$ cat src/rtl/ps2_key_decoder.sv
// ps2_key_decoder: PS/2 scan-byte parser feeding a show-ahead key-event FIFO.
// Define PS2_TYPEMATIC_FILTER_EN to suppress typematic auto-repeat makes.
module ps2_key_decoder #(
   parameter int FIFO_DEPTH = 4,
   parameter int TIMEOUT    = 250000
) (
   input  logic       clk50,
   input  logic       RST,
   input  logic [7:0] byte_in,
   input  logic       byte_valid,
   output logic       ev_valid,
   input  logic       ev_ready,
   output logic [7:0] ev_code,
   output logic       ev_ext,
   output logic       ev_break,
   output logic       ovf,
   input  logic       ovf_clr
);
   localparam int AW = $clog2(FIFO_DEPTH);
   localparam int TW = $clog2(TIMEOUT + 1);
   typedef enum logic [2:0] {IDLE, EXT, BRK, EXT_BRK, SKIP} state_t;
   state_t        state;
   logic [2:0]    skip;
   logic [TW-1:0] tcnt;
   logic [9:0]    mem [FIFO_DEPTH];
   logic [AW-1:0] rp, wp;
   logic [AW:0]   cnt;
   logic          junk, tout, ev_push, push, pop, full, wr;
   logic [9:0]    ev_data;
   assign junk = byte_in inside {8'h00, 8'hAA, 8'hEE, 8'hFA, 8'hFE, 8'hFF};
   assign tout = state != IDLE && !byte_valid && tcnt == TW'(TIMEOUT - 1);
   assign ev_push = byte_valid && (
      (state == IDLE && !junk && !(byte_in inside {8'hE0, 8'hF0, 8'hE1})) ||
      (state == EXT && byte_in != 8'hF0) || state == BRK || state == EXT_BRK);
   assign ev_data = {byte_in, state == EXT || state == EXT_BRK, state == BRK || state == EXT_BRK};
`ifdef PS2_TYPEMATIC_FILTER_EN
   logic [8:0] held_key;
   logic       held;
   assign push = ev_push && !(held && !ev_data[0] && held_key == ev_data[9:1]);
   always_ff @(posedge clk50 or negedge RST)
      if (!RST) begin
         held     <= 1'b0;
         held_key <= '0;
      end else if (ev_push) begin
         if (!ev_data[0]) begin
            held     <= 1'b1;
            held_key <= ev_data[9:1];
         end else if (held_key == ev_data[9:1]) held <= 1'b0;
      end
`else
   assign push = ev_push;
`endif
   always_ff @(posedge clk50 or negedge RST)
      if (!RST) begin
         state <= IDLE;
         skip  <= '0;
         tcnt  <= '0;
      end else begin
         tcnt <= (state == IDLE || byte_valid) ? '0 : tcnt + TW'(1);
         if (tout) state <= IDLE;
         else if (byte_valid)
            case (state)
               IDLE:
                  if (byte_in == 8'hE0) state <= EXT;
                  else if (byte_in == 8'hF0) state <= BRK;
                  else if (byte_in == 8'hE1) begin
                     skip  <= 3'd7;
                     state <= SKIP;
                  end
               EXT:          state <= byte_in == 8'hF0 ? EXT_BRK : IDLE;
               BRK, EXT_BRK: state <= IDLE;
               default: begin
                  skip <= skip - 3'd1;
                  if (skip == 3'd1) state <= IDLE;
               end
            endcase
      end
   // a full FIFO still accepts a push when the head leaves in the same cycle
   assign pop  = ev_valid && ev_ready;
   assign full = cnt == (AW+1)'(FIFO_DEPTH);
   assign wr   = push && (!full || pop);
   always_ff @(posedge clk50 or negedge RST)
      if (!RST) begin
         rp  <= '0;
         wp  <= '0;
         cnt <= '0;
         ovf <= 1'b0;
      end else begin
         rp  <= rp + AW'(pop);
         wp  <= wp + AW'(wr);
         cnt <= cnt + (AW+1)'(wr) - (AW+1)'(pop);
         ovf <= (push && full && !pop) || (ovf && !ovf_clr);
      end
   always_ff @(posedge clk50)
      if (wr) mem[wp] <= ev_data;
   assign ev_valid = cnt != '0;
   assign {ev_code, ev_ext, ev_break} = ev_valid ? mem[rp] : 10'd0;
endmodule

$ cat config.mk
export PLATFORM = asap7
export DESIGN_NAME = ps2_key_decoder
export DESIGN_NICKNAME = d
export VERILOG_FILES = /design/src/rtl/ps2_key_decoder.sv
export SDC_FILE = /design/constraint.sdc
export NUM_CORES = 1
export LEC_CHECK = 0
export BUFFER_PORTS_ARGS = -buffer_cell BUFx2_ASAP7_75t_R
export CAP_MARGIN = 5
export CORE_MARGIN = 2.5
export CORE_UTILIZATION = 55
export CORNER = BC
export CTS_CLUSTER_DIAMETER = 10
export DETAILED_ROUTE_END_ITERATION = 10
export GPL_TIMING_DRIVEN = 0
export PLACE_DENSITY = 0.78
export SYNTH_ARGS = -nofsm -noshare
export SYNTH_HDL_FRONTEND = slang
export SYNTH_SLANG_ARGS = --single-unit
$ cat constraint.sdc
# times in ps, capacitances in fF
create_clock -name clk50 -period 250 [get_ports clk50]
set_input_delay 25 -clock clk50 [delete_from_list [all_inputs] [get_ports clk50]]
set_output_delay 25 -clock clk50 [all_outputs]
set_load 2 [all_outputs]
# Word-level counts from Yosys, hierarchy flattened
# Memory sizes are Yosys's and may differ from the RTL's.
# Cells that the tools add are included.
[totals] memories=1 inputBits=13 regBits=32 output_inout_bits=12 rom_bits=0 elab_cells=88 latchBits=0 ram_bits=40
[mem_list] name="mem" depth=4 width=10 rd=1 rd_ports_with_merged_regs=0 wr=1 line_no="25" text="logic [9:0] mem [FIFO_DEPTH];"
[op_classes] mux=16 shift=0 order_cmp=0 div_mod_pow=0 eq_ne=19 mul=0 addsub=6 reduce_logical=37 bitwise=2
[ops] cell="8-bit equality test, second input constant" n=8
[ops] cell="3-bit two-way mux" n=9
[ops] cell="18-bit by 1-bit adder with 18-bit output, second input constant" n=1
[ops] cell="18-bit equality test, second input constant" n=1
[ops] cell="18-bit two-way mux" n=1
[ops] cell="1-bit logical AND" n=11
[ops] cell="10-bit two-way mux" n=1
[ops] cell="3-bit one-hot mux with 3 select lines" n=1
[ops] cell="3-bit nonzero test" n=3
[ops] cell="8-bit zero test" n=1
[ops] cell="1-bit logical OR" n=8
[ops] cell="8-bit inequality test, second input constant" n=1
[ops] cell="3-bit by 1-bit equality test with 1-bit output, second input constant" n=2
[ops] cell="3-bit by 2-bit equality test with 1-bit output, second input constant" n=2
[ops] cell="1-bit zero test" n=6
[ops] cell="3-bit one-hot mux with 2 select lines" n=1
[ops] cell="6-bit AND reduction" n=1
[ops] cell="6-bit nonzero test" n=1
[ops] cell="5-bit by 2-bit inequality test with 1-bit output, second input constant" n=1
[ops] cell="5-bit nonzero test" n=1
[ops] cell="2-bit by 1-bit adder with 2-bit output" n=2
[ops] cell="2-bit inequality test, second input constant" n=2
[ops] cell="3-bit by 1-bit adder with 3-bit output" n=1
[ops] cell="3-bit equality test, second input constant" n=1
[ops] cell="11 further kinds" n=13

# Logic depth before layout (Yosys ltp)
# Gate-level depths: netlist of run 1.
[depth] ltp_word=12 depth_mapped=10 mapped_depth_nobuf=9

# Worst setup path before layout of run 1
# No wires, ideal clock.
[synth_path] path_type="register to register" from="register state[0]" to="register cnt[2]" arrival_ps=260.5 setup_slack_ps=-25.3 stages_incl_launch_ff=10 t_required_ps=235.3 synth_period_minus_slack_ps=275.3 setup_ps=14.7 path_cell_list="DFFASRHQNx1 > NAND3x1 > AO31x2 > OR4x1 > AO21x1 > XNOR2x2 > AND2x2 > FAx1 > XNOR2x2 > XNOR2x2"
[synth_via] elab_chain_len=10 word_cells_on_any_way=14 classes_between="add/sub: 2; eq/ne: 3; reduce/logical: 9"
[synth_lines] item="start: declaration" line_no="22" text="state_t state;"
[synth_lines] item="start signal: assignment" line_no="70" text="EXT: state <= byte_in == 8'hF0 ? EXT_BRK : IDLE;"
[synth_lines] item="3-bit zero test" line_no="33" text="(state == IDLE && !junk && !(byte_in inside {8'hE0, 8'hF0, 8'hE1})) ||"
[synth_lines] item="1-bit logical AND (2 in a row)" line_no="33"
[synth_lines] item="1-bit logical OR" line_no="33"
[synth_lines] item="1-bit logical OR" line_no="34" text="(state == EXT && byte_in != 8'hF0) || state == BRK || state == EXT_BRK);"
[synth_lines] item="1-bit logical OR (*)" line_no="34"
[synth_lines] item="1-bit logical AND (*)" line_no="32" text="assign ev_push = byte_valid && ("
[synth_lines] item="1-bit logical AND (*)" line_no="81" text="assign wr = push && (!full || pop);"
[synth_lines] item="3-bit by 1-bit adder with 3-bit output (*)" line_no="91" text="cnt <= cnt + (AW+1)'(wr) - (AW+1)'(pop);"
[synth_lines] item="3-bit by 1-bit subtractor with 3-bit output (*)" line_no="91"
[synth_lines] item="end signal: assignment" line_no="91"
[synth_lines] item="end: declaration" line_no="27" text="logic [AW:0] cnt;"
# Mark *: on every way between the ends. The rest lies on a longest branch, timed or not.
# A chain may end at the register's enable or synchronous reset.

# Final worst setup path of run 1
[layout_path] from="register state[1]" to="register cnt[2]"
# Same word-level chain as after synthesis.

==> impl_metrics.xml, run 1 <==
<?xml version="1.0" encoding="UTF-8"?>
<metrics>
  <group name="outcome">
    <metric name="status" unit="">finished, final reports clean</metric>
  </group>
  <group name="sta">
    <metric name="rsz0062_at_grt" unit="">true</metric>
    <metric name="finalWorstSetupSlack" unit="ps">0.996</metric>
    <metric name="finalCriticalPeriod" unit="ps">249</metric>
    <metric name="finalHoldViolations" unit="">0</metric>
    <metric name="max_slew_violation_total_from_the_final_report" unit="">0</metric>
    <metric name="finish_stage_setup_viols" unit="">0</metric>
    <metric name="setup_total_negative_slack" unit="ps">0</metric>
    <metric name="worst_slew_pin_slew" unit="ps">104</metric>
    <metric name="final_min_period_over_clock_period" unit="%">99.6</metric>
    <metric name="finalClockSkew" unit="ps">5.31</metric>
    <metric name="max-slew-margin-rel" unit="%">67.4</metric>
    <metric name="achievable-frequency" unit="GHz">4.02</metric>
  </group>
  <group name="floorplan">
    <metric name="fp.dieH" unit="um">15.0</metric>
    <metric name="row_count" unit="">36</metric>
    <metric name="core" unit="um2">96.6</metric>
    <metric name="die_w" unit="um">15.0</metric>
    <metric name="pin_count" unit="">25</metric>
    <metric name="floorplan.initialDensity" unit="%">56.7</metric>
    <metric name="fp.dieArea" unit="um2">224</metric>
  </group>
  <group name="layout">
    <metric name="layout-area-overhead-vs-synth" unit="%">17.5</metric>
    <metric name="layout_common_cells" unit="">NAND2x1_ASAP7_75t_R, BUFx2_ASAP7_75t_R, OA21x2_ASAP7_75t_R, INVx1_ASAP7_75t_R, DFFHQNx1_ASAP7_75t_R</metric>
    <metric name="drive_above_1_share" unit="%">39.0</metric>
    <metric name="layout.area.seq" unit="um2">23.8</metric>
    <metric name="multi_input_area" unit="um2">27.6</metric>
    <metric name="most_common_library_cell_in_the_layout_ignoring_fill_and_taps" unit="">NAND2x1_ASAP7_75t_R</metric>
    <metric name="nets" unit="">507</metric>
    <metric name="nFillCells" unit="">538</metric>
    <metric name="final_util" unit="%">66.6</metric>
    <metric name="diodes" unit="">0</metric>
  </group>
  <group name="drt">
    <metric name="wl_per_cell" unit="um">1.80</metric>
    <metric name="drt-pass1-iter-count" unit="">4</metric>
    <metric name="via_per_inst" unit="">6.71</metric>
    <metric name="vias" unit="">3824</metric>
    <metric name="drc" unit="">0</metric>
    <metric name="ant_nets" unit="">0</metric>
    <metric name="totalWireLength" unit="mm">1.03</metric>
    <metric name="first_iter_violations" unit="">58</metric>
  </group>
  <group name="clock_tree">
    <metric name="number_of_buffers_added_by_the_clock_tree_synthesis_step" unit="">9</metric>
    <metric name="cts.sinks" unit="">72</metric>
    <metric name="clock_tree_root" unit="">BUFx2_ASAP7_75t_R</metric>
    <metric name="cts.htree.levels" unit="">3</metric>
    <metric name="tritoncts" unit="">done</metric>
    <metric name="cts.clk_slew.worst_paths" unit="ps">31</metric>
    <metric name="clock_latency_of_the_later_clocked_register_in_the_worst_skew_pair" unit="ps">48</metric>
    <metric name="clock_path_buffers" unit="">2</metric>
  </group>
  <group name="synthesis">
    <metric name="post_synth.cell_area_avg" unit="um2">0.135</metric>
    <metric name="synth_top_cells_by_area" unit="">DFFASRHQNx1_ASAP7_75t_R, DFFHQNx1_ASAP7_75t_R, NAND2x1_ASAP7_75t_R</metric>
    <metric name="synthesis.area" unit="um2">54.7</metric>
    <metric name="synth_largest_type_area_fraction" unit="%">22.2</metric>
    <metric name="yosysSeqAreaShare" unit="%">43.5</metric>
    <metric name="post_synth_inst_count" unit="">404</metric>
    <metric name="netlist.top_cell.by_area" unit="">DFFASRHQNx1_ASAP7_75t_R</metric>
    <metric name="synth.ff_latch_count" unit="">72</metric>
    <metric name="synth-warning-count" unit="">1</metric>
    <metric name="synthDistinctLibCells" unit="">33</metric>
  </group>
  <group name="critical_path">
    <metric name="r2r-start" unit="">state[1]</metric>
    <metric name="critical-path-max-stage-delay" unit="ps">47</metric>
    <metric name="reg2reg_slack" unit="ps">1</metric>
    <metric name="worst_ep_arrival_time" unit="ps">285</metric>
    <metric name="worst_setup_path_start_kind" unit="">flop</metric>
    <metric name="path_class" unit="">reg2reg</metric>
    <metric name="cp_max_fo" unit="">2</metric>
    <metric name="worst_r2r_path_depth" unit="">10</metric>
    <metric name="crit_required" unit="ps">286</metric>
    <metric name="cp_cell_instances" unit="">BUFx3 -&gt; NAND3x2 -&gt; AO31x2 -&gt; OR4x2 -&gt; AO21x2 -&gt; XNOR2x2 -&gt; AND2x4 -&gt; FAx1 -&gt; XNOR2x2 -&gt; XNOR2x2</metric>
    <metric name="cp_slowest_cell" unit="">DFFASRHQNx1_ASAP7_75t_R</metric>
    <metric name="crit_path_end_kind" unit="">flop</metric>
    <metric name="reg2reg_to" unit="">cnt[2]</metric>
    <metric name="cell_repeated_most_along_the_worst_path" unit="">XNOR2x2_ASAP7_75t_R</metric>
  </group>
  <group name="global_route">
    <metric name="global_route_wire_length_before_repair" unit="mm">1.69</metric>
    <metric name="grt_start_max_net_pins" unit="">33</metric>
    <metric name="grtUsagem4" unit="%">1.49</metric>
    <metric name="grtUsagem2" unit="%">11.8</metric>
    <metric name="grt_usage" unit="%">5.54</metric>
    <metric name="grt-ovfl-total" unit="">0</metric>
    <metric name="grt_m3_usage" unit="%">11.9</metric>
    <metric name="global_route.peak_usage_layer" unit="">M3</metric>
    <metric name="vias_in_the_first_global_route" unit="">3660</metric>
  </group>
  <group name="worst_hold_path">
    <metric name="min_delay_worst_endpoint" unit="">skip[0]</metric>
    <metric name="min_from" unit="">byte_valid</metric>
    <metric name="path_class_of_the_lowest_slack_min_delay_path" unit="">in2reg</metric>
    <metric name="timing.hold.worst_path_depth" unit="">3</metric>
  </group>
  <group name="power">
    <metric name="power.ir.vdd_worst" unit="V">0.0155</metric>
    <metric name="p_leak" unit="nW">36.3</metric>
    <metric name="power-per-cell-area" unit="mW/mm2">34200</metric>
  </group>
  <group name="job">
    <metric name="max_cap_viol_count" unit="">0</metric>
  </group>
  <group name="placed_design">
    <metric name="port_buffers" unit="">18</metric>
    <metric name="place.detailed.hpwl" unit="um">738</metric>
    <metric name="place_ws" unit="ps">-33.8</metric>
    <metric name="final_gp_congestion" unit="">0.552</metric>
  </group>
</metrics>
-- final cells by class --
class | count | area share, %
multi-input cells | 266 | 42.9
clock inverters | 6 | 1.54
flip-flops and latches | 72 | 37.0
well taps | 72 | 3.26
inverters | 41 | 2.81
clock buffers | 10 | 1.70
plain buffers | 24 | 2.95
tie cells | 32 | 2.18
repair buffers | 47 | 5.69
-- power breakdown --
group	leakage, nW	switching (W)	internal, W
logic	25.7	0.000493	0.000617
clock network	1.29	0.000182	0.000122
registers	9.26	0.000127	0.000656
total	36.3	0.000802	0.00139
-- timing repair --
item,CTS,global route
setup endpoints to repair,5,2
setup buffers,12,4
pin swaps,4,4
gates resized for setup,5,1
hold buffers,12,1
endpoints found under the hold margin,58,3
-- synthesized netlist by cell type --
cell type / instances
NAND2x1_ASAP7_75t_R: 65
OA21x2_ASAP7_75t_R: 47
INVx1_ASAP7_75t_R: 41
DFFHQNx1_ASAP7_75t_R: 40
DFFASRHQNx1_ASAP7_75t_R: 32
BUFx2_ASAP7_75t_R: 23
OA211x2_ASAP7_75t_R: 22
AND3x1_ASAP7_75t_R: 21
AO21x1_ASAP7_75t_R: 19
NOR2x1_ASAP7_75t_R: 14
XNOR2x2_ASAP7_75t_R: 10
AND2x2_ASAP7_75t_R: 9
OR4x1_ASAP7_75t_R: 9
OR3x1_ASAP7_75t_R: 8
OAI21x1_ASAP7_75t_R: 7
AND4x1_ASAP7_75t_R: 6
AOI21x1_ASAP7_75t_R: 4
XOR2x2_ASAP7_75t_R: 4
AND5x1_ASAP7_75t_R: 3
OR3x4_ASAP7_75t_R: 3
NAND3x1_ASAP7_75t_R: 2
NOR3x1_ASAP7_75t_R: 2
OR4x2_ASAP7_75t_R: 2
OR5x1_ASAP7_75t_R: 2
AND2x4_ASAP7_75t_R: 1
AO31x2_ASAP7_75t_R: 1
BUFx6f_ASAP7_75t_R: 1
FAx1_ASAP7_75t_R: 1
OAI22x1_ASAP7_75t_R: 1
OR2x2_ASAP7_75t_R: 1
OR2x4_ASAP7_75t_R: 1
TIEHIx1_ASAP7_75t_R: 1
XNOR2x1_ASAP7_75t_R: 1
-- worst max path at each step --
stage | from | to | slack (ps) | depth (start not counted)
final | state[1] | cnt[2] | 1 | 10
after floorplan | state[0] | cnt[2] | -18 | 9
after global routing | state[2] | cnt[2] | -4 | 10
after detailed placement | state[0] | cnt[2] | -34 | 9
after global placement | state[0] | cnt[2] | -31 | 9
after CTS | state[1] | cnt[2] | 1 | 10
-- per-layer routing --
layer | share of wire, % | wire length [um] | vias up
M4 | 7.1 | 73 | 21
M7 | 0 | 0 | -
M1 | - | - | 1500
M6 | 0 | 0 | 0
M5 | 2.5 | 26 | 0
M2 | 38 | 386 | 2125
M3 | 53 | 541 | 178
-- sequential cells by signal (all words and copies together), names as in the netlist --
| signal | flops |
|---|---|
| tcnt | 18 |
| rp | 2 |
| state | 3 |
| cnt | 3 |
| wp | 2 |
| ovf | 1 |
| skip | 3 |
| mem | 40 |
-- through the flow --
step	instances	power (W)	instance area (um2)	hold WS [ps]
floorplan	435	0.00169	56.3	8.10
global placement	525	0.00185	59.7	32.0
detailed placement	525	0.00186	59.7	32.3
CTS	565	0.00221	63.9	1.66
global route	570	0.00228	64.3	4.70
finish	570	0.00220	64.3	6.74
-- critical path: cells and delay by family, from the launching register on --
| kind | cells | cell delay [ps] |
|---|---|---|
| compound gates | 2 | 38 |
| xor+xnor | 3 | 68 |
| fa+ha+maj | 1 | 16 |
| buf+inv | 1 | 17 |
| flops | 1 | 47 |
| simple gates | 3 | 52 |
-- cells by family after synthesis --
family / count (synthesis) / share of synthesized area [%]
xor+xnor: 15 / 4.42
simple gates: 149 / 25.5
compound gates: 101 / 19.5
flops: 72 / 43.5
fa+ha+maj: 1 / 0.373
buf+inv: 65 / 6.61
other cells: 1 / 0.0799
Power figures use the tool's default switching activity.
==> inputs of run 2 (changes only) <==
- CELL_PAD_IN_SITES_DETAIL_PLACEMENT: not set -> 1
- CELL_PAD_IN_SITES_GLOBAL_PLACEMENT: not set -> 1
- CORE_UTILIZATION: 55 -> 44
- MAX_ROUTING_LAYER: not set -> M5
- PLACE_DENSITY: 0.78 -> not set
- PLACE_DENSITY_LB_ADDON: not set -> 0.1
==> run 2 against run 1 <==
The flow now finishes with violations (setup timing). Combinational power about the same. Clock power grew 16%. Clock skew decreased by 2.4 ps. Critical path depth unchanged. Critical path type unchanged. Power increased by 2.6%. Count of clock-buffer cells in the layout rose by 2.
==> impl_metrics.xml, run 2 (same netlist as run 1, synthesis figures left out) <==
<?xml version="1.0" encoding="UTF-8"?>
<metrics>
  <group name="clock_tree">
    <metric name="clock_tree_root" unit="">BUFx4_ASAP7_75t_R</metric>
    <metric name="cts.clk_slew.worst_paths" unit="ps">18</metric>
    <metric name="tritoncts" unit="">done</metric>
    <metric name="clock_latency_of_the_later_clocked_register_in_the_worst_skew_pair" unit="ps">48</metric>
    <metric name="cts.htree.levels" unit="">3</metric>
    <metric name="number_of_buffers_added_by_the_clock_tree_synthesis_step" unit="">9</metric>
    <metric name="clock_path_buffers" unit="">2</metric>
    <metric name="cts.sinks" unit="">72</metric>
  </group>
  <group name="job">
    <metric name="max_cap_viol_count" unit="">0</metric>
  </group>
  <group name="sta">
    <metric name="max-slew-margin-rel" unit="%">67.1</metric>
    <metric name="rsz0062_at_grt" unit="">true</metric>
    <metric name="worst_slew_pin_slew" unit="ps">105</metric>
    <metric name="max_slew_violation_total_from_the_final_report" unit="">0</metric>
    <metric name="final_min_period_over_clock_period" unit="%">101</metric>
    <metric name="finalHoldViolations" unit="">0</metric>
    <metric name="achievable-frequency" unit="GHz">3.97</metric>
    <metric name="finish_stage_setup_viols" unit="">1</metric>
    <metric name="finalCriticalPeriod" unit="ps">252</metric>
    <metric name="finalWorstSetupSlack" unit="ps">-1.92</metric>
    <metric name="finalClockSkew" unit="ps">2.88</metric>
  </group>
  <group name="power">
    <metric name="p_comb_share" unit="%">49.4</metric>
    <metric name="power-per-cell-area" unit="mW/mm2">35000</metric>
    <metric name="power.ir.vdd_worst" unit="V">0.0168</metric>
    <metric name="clock_power_share" unit="%">15.7</metric>
    <metric name="totalPowerFinal" unit="W">0.00225</metric>
    <metric name="power.sequential.fraction" unit="%">35.0</metric>
    <metric name="switchingPower" unit="W">0.000797</metric>
    <metric name="p_leak" unit="nW">36.6</metric>
    <metric name="cellInternalPower" unit="W">0.00146</metric>
    <metric name="power.switching_fraction" unit="%">35.4</metric>
  </group>
  <group name="drt">
    <metric name="wl_per_cell" unit="um">2.01</metric>
    <metric name="drt-pass1-iter-count" unit="">4</metric>
    <metric name="drc" unit="">0</metric>
    <metric name="wl_m4" unit="um">59</metric>
    <metric name="route.layer.m2.wl" unit="um">490</metric>
    <metric name="totalWireLength" unit="mm">1.16</metric>
    <metric name="m3RoutedLength" unit="um">570</metric>
    <metric name="ant_nets" unit="">0</metric>
    <metric name="via_per_inst" unit="">6.68</metric>
    <metric name="vias" unit="">3848</metric>
    <metric name="first_iter_violations" unit="">72</metric>
  </group>
  <group name="placed_design">
    <metric name="place_ws" unit="ps">-33.7</metric>
    <metric name="placed_area" unit="um2">59.9</metric>
    <metric name="place.detailed.hpwl" unit="um">829</metric>
    <metric name="port_buffers" unit="">18</metric>
    <metric name="final_gp_congestion" unit="">0.564</metric>
    <metric name="numPlacedInstances" unit="">533</metric>
  </group>
  <group name="layout">
    <metric name="largest_register_ffs" unit="">40</metric>
    <metric name="diodes" unit="">0</metric>
    <metric name="layout-area-overhead-vs-synth" unit="%">17.6</metric>
    <metric name="regMostFlops" unit="">mem</metric>
    <metric name="largest_registers" unit="">mem x40, tcnt x18</metric>
    <metric name="drive_above_1_share" unit="%">38.5</metric>
    <metric name="most_common_library_cell_in_the_layout_ignoring_fill_and_taps" unit="">NAND2x1_ASAP7_75t_R</metric>
    <metric name="final_design_area_no_fill" unit="um2">64.4</metric>
    <metric name="nets" unit="">505</metric>
    <metric name="finalNonFillerCells" unit="">576</metric>
    <metric name="layout_common_cells" unit="">NAND2x1_ASAP7_75t_R, BUFx2_ASAP7_75t_R, OA21x2_ASAP7_75t_R, INVx1_ASAP7_75t_R, DFFHQNx1_ASAP7_75t_R</metric>
  </group>
  <group name="floorplan">
    <metric name="fp.dieArea" unit="um2">261</metric>
    <metric name="floorplan.initialDensity" unit="%">45.8</metric>
    <metric name="core" unit="um2">120</metric>
    <metric name="row_count" unit="">40</metric>
    <metric name="die_w" unit="um">16.2</metric>
    <metric name="fp.dieH" unit="um">16.2</metric>
    <metric name="pin_count" unit="">25</metric>
  </group>
  <group name="critical_path">
    <metric name="cp_max_fo" unit="">6</metric>
    <metric name="crit_path_end_kind" unit="">flop</metric>
    <metric name="path_class" unit="">reg2reg</metric>
    <metric name="worst_setup_path_start_kind" unit="">flop</metric>
    <metric name="crit_required" unit="ps">285</metric>
    <metric name="worst_ep_arrival_time" unit="ps">287</metric>
  </group>
  <group name="global_route">
    <metric name="global_route_wire_length_before_repair" unit="mm">1.83</metric>
    <metric name="grt-ovfl-total" unit="">0</metric>
    <metric name="vias_in_the_first_global_route" unit="">3672</metric>
    <metric name="grt_usage" unit="%">6.96</metric>
    <metric name="grt_start_max_net_pins" unit="">33</metric>
  </group>
  <group name="outcome">
    <metric name="status" unit="">finished, violations left</metric>
    <metric name="violated_checks" unit="">setup timing</metric>
  </group>
  <group name="worst_hold_path">
    <metric name="path_class_of_the_lowest_slack_min_delay_path" unit="">in2reg</metric>
  </group>
</metrics>
## run 2: layout make-up
class	count	area [um2]
Fill cell	855	55.2
Tie cell	32	1.40
Clock buffer	12	1.71
Tap cell	80	2.33
Multi-Input combinational cell	266	27.6
Timing Repair Buffer	45	3.51
Sequential cell	72	23.8
Buffer	24	1.90
Inverter	41	1.81
Clock inverter	4	0.292
## run 2: power groups by stage
stage	combinational [W]	clock [W]	sequential, W
after CTS	0.00111	0.000357	0.000789
after detailed placement	0.00107	0	0.000809
after global placement	0.00106	0	0.000805
final	0.00111	0.000353	0.000788
after floorplan	0.000896	0	0.000793
after global routing	0.00117	0.000371	0.000799
## run 2: metrics by stage
step	hold slack [ps]	setup TNS, ps	util, %
final	4.60	-1.92	53.8
after global routing	1.20	-7.13	53.8
after CTS	0.0466	-4.33	53.0
after detailed placement	32.3	-52.4	50.1
after global placement	31.9	-41.9	50.1
after floorplan	8.10	-18.3	-
## run 2: worst max-delay path, cell delays in order (launching register included)
cell and delay [ps]:
DFFASRHQNx1_ASAP7_75t_R 44, BUFx6f_ASAP7_75t_R 18, NAND3x2_ASAP7_75t_R 9, AO31x2_ASAP7_75t_R 18, OR4x2_ASAP7_75t_R 30, AO21x2_ASAP7_75t_R 20
XNOR2x2_ASAP7_75t_R 19, AND2x4_ASAP7_75t_R 13, FAx1_ASAP7_75t_R 16, XNOR2x2_ASAP7_75t_R 29, XNOR2x2_ASAP7_75t_R 20
## run 2: final timing paths
| check | endpoint | slack (ps) | from | depth (start not counted) |
|---|---|---|---|---|
| max in group asynchronous | skip[1] | 224 | RST | 2 |
| setup reg to reg | cnt[2] | -2 | state[2] | 10 |
| hold reg to reg | ovf | 38 | ovf | 1 |
| hold / removal | ovf | 5 | ovf_clr | 4 |
| setup / recovery | cnt[2] | -2 | state[2] | 10 |
| min in group asynchronous | tcnt[12] | 6 | RST | 2 |
## run 2: timing repair
action / in CTS / in global routing
pin swaps: 2 / 4
hold buffers: 7 / 4
gates resized for setup: 6 / 0
hold endpoints to repair: 40 / 9
endpoints found under the setup margin: 5 / 3
setup buffers: 8 / 8
## run 2: metal layers
metal	up-vias	GRT usage [%]	part of all wire, %
M1	1497	-	-
M2	2192	11.7	42
M3	122	10.7	49
M4	37	1.62	5.1
M5	0	1.99	3.4
M6	0	-	0
M7	-	-	0
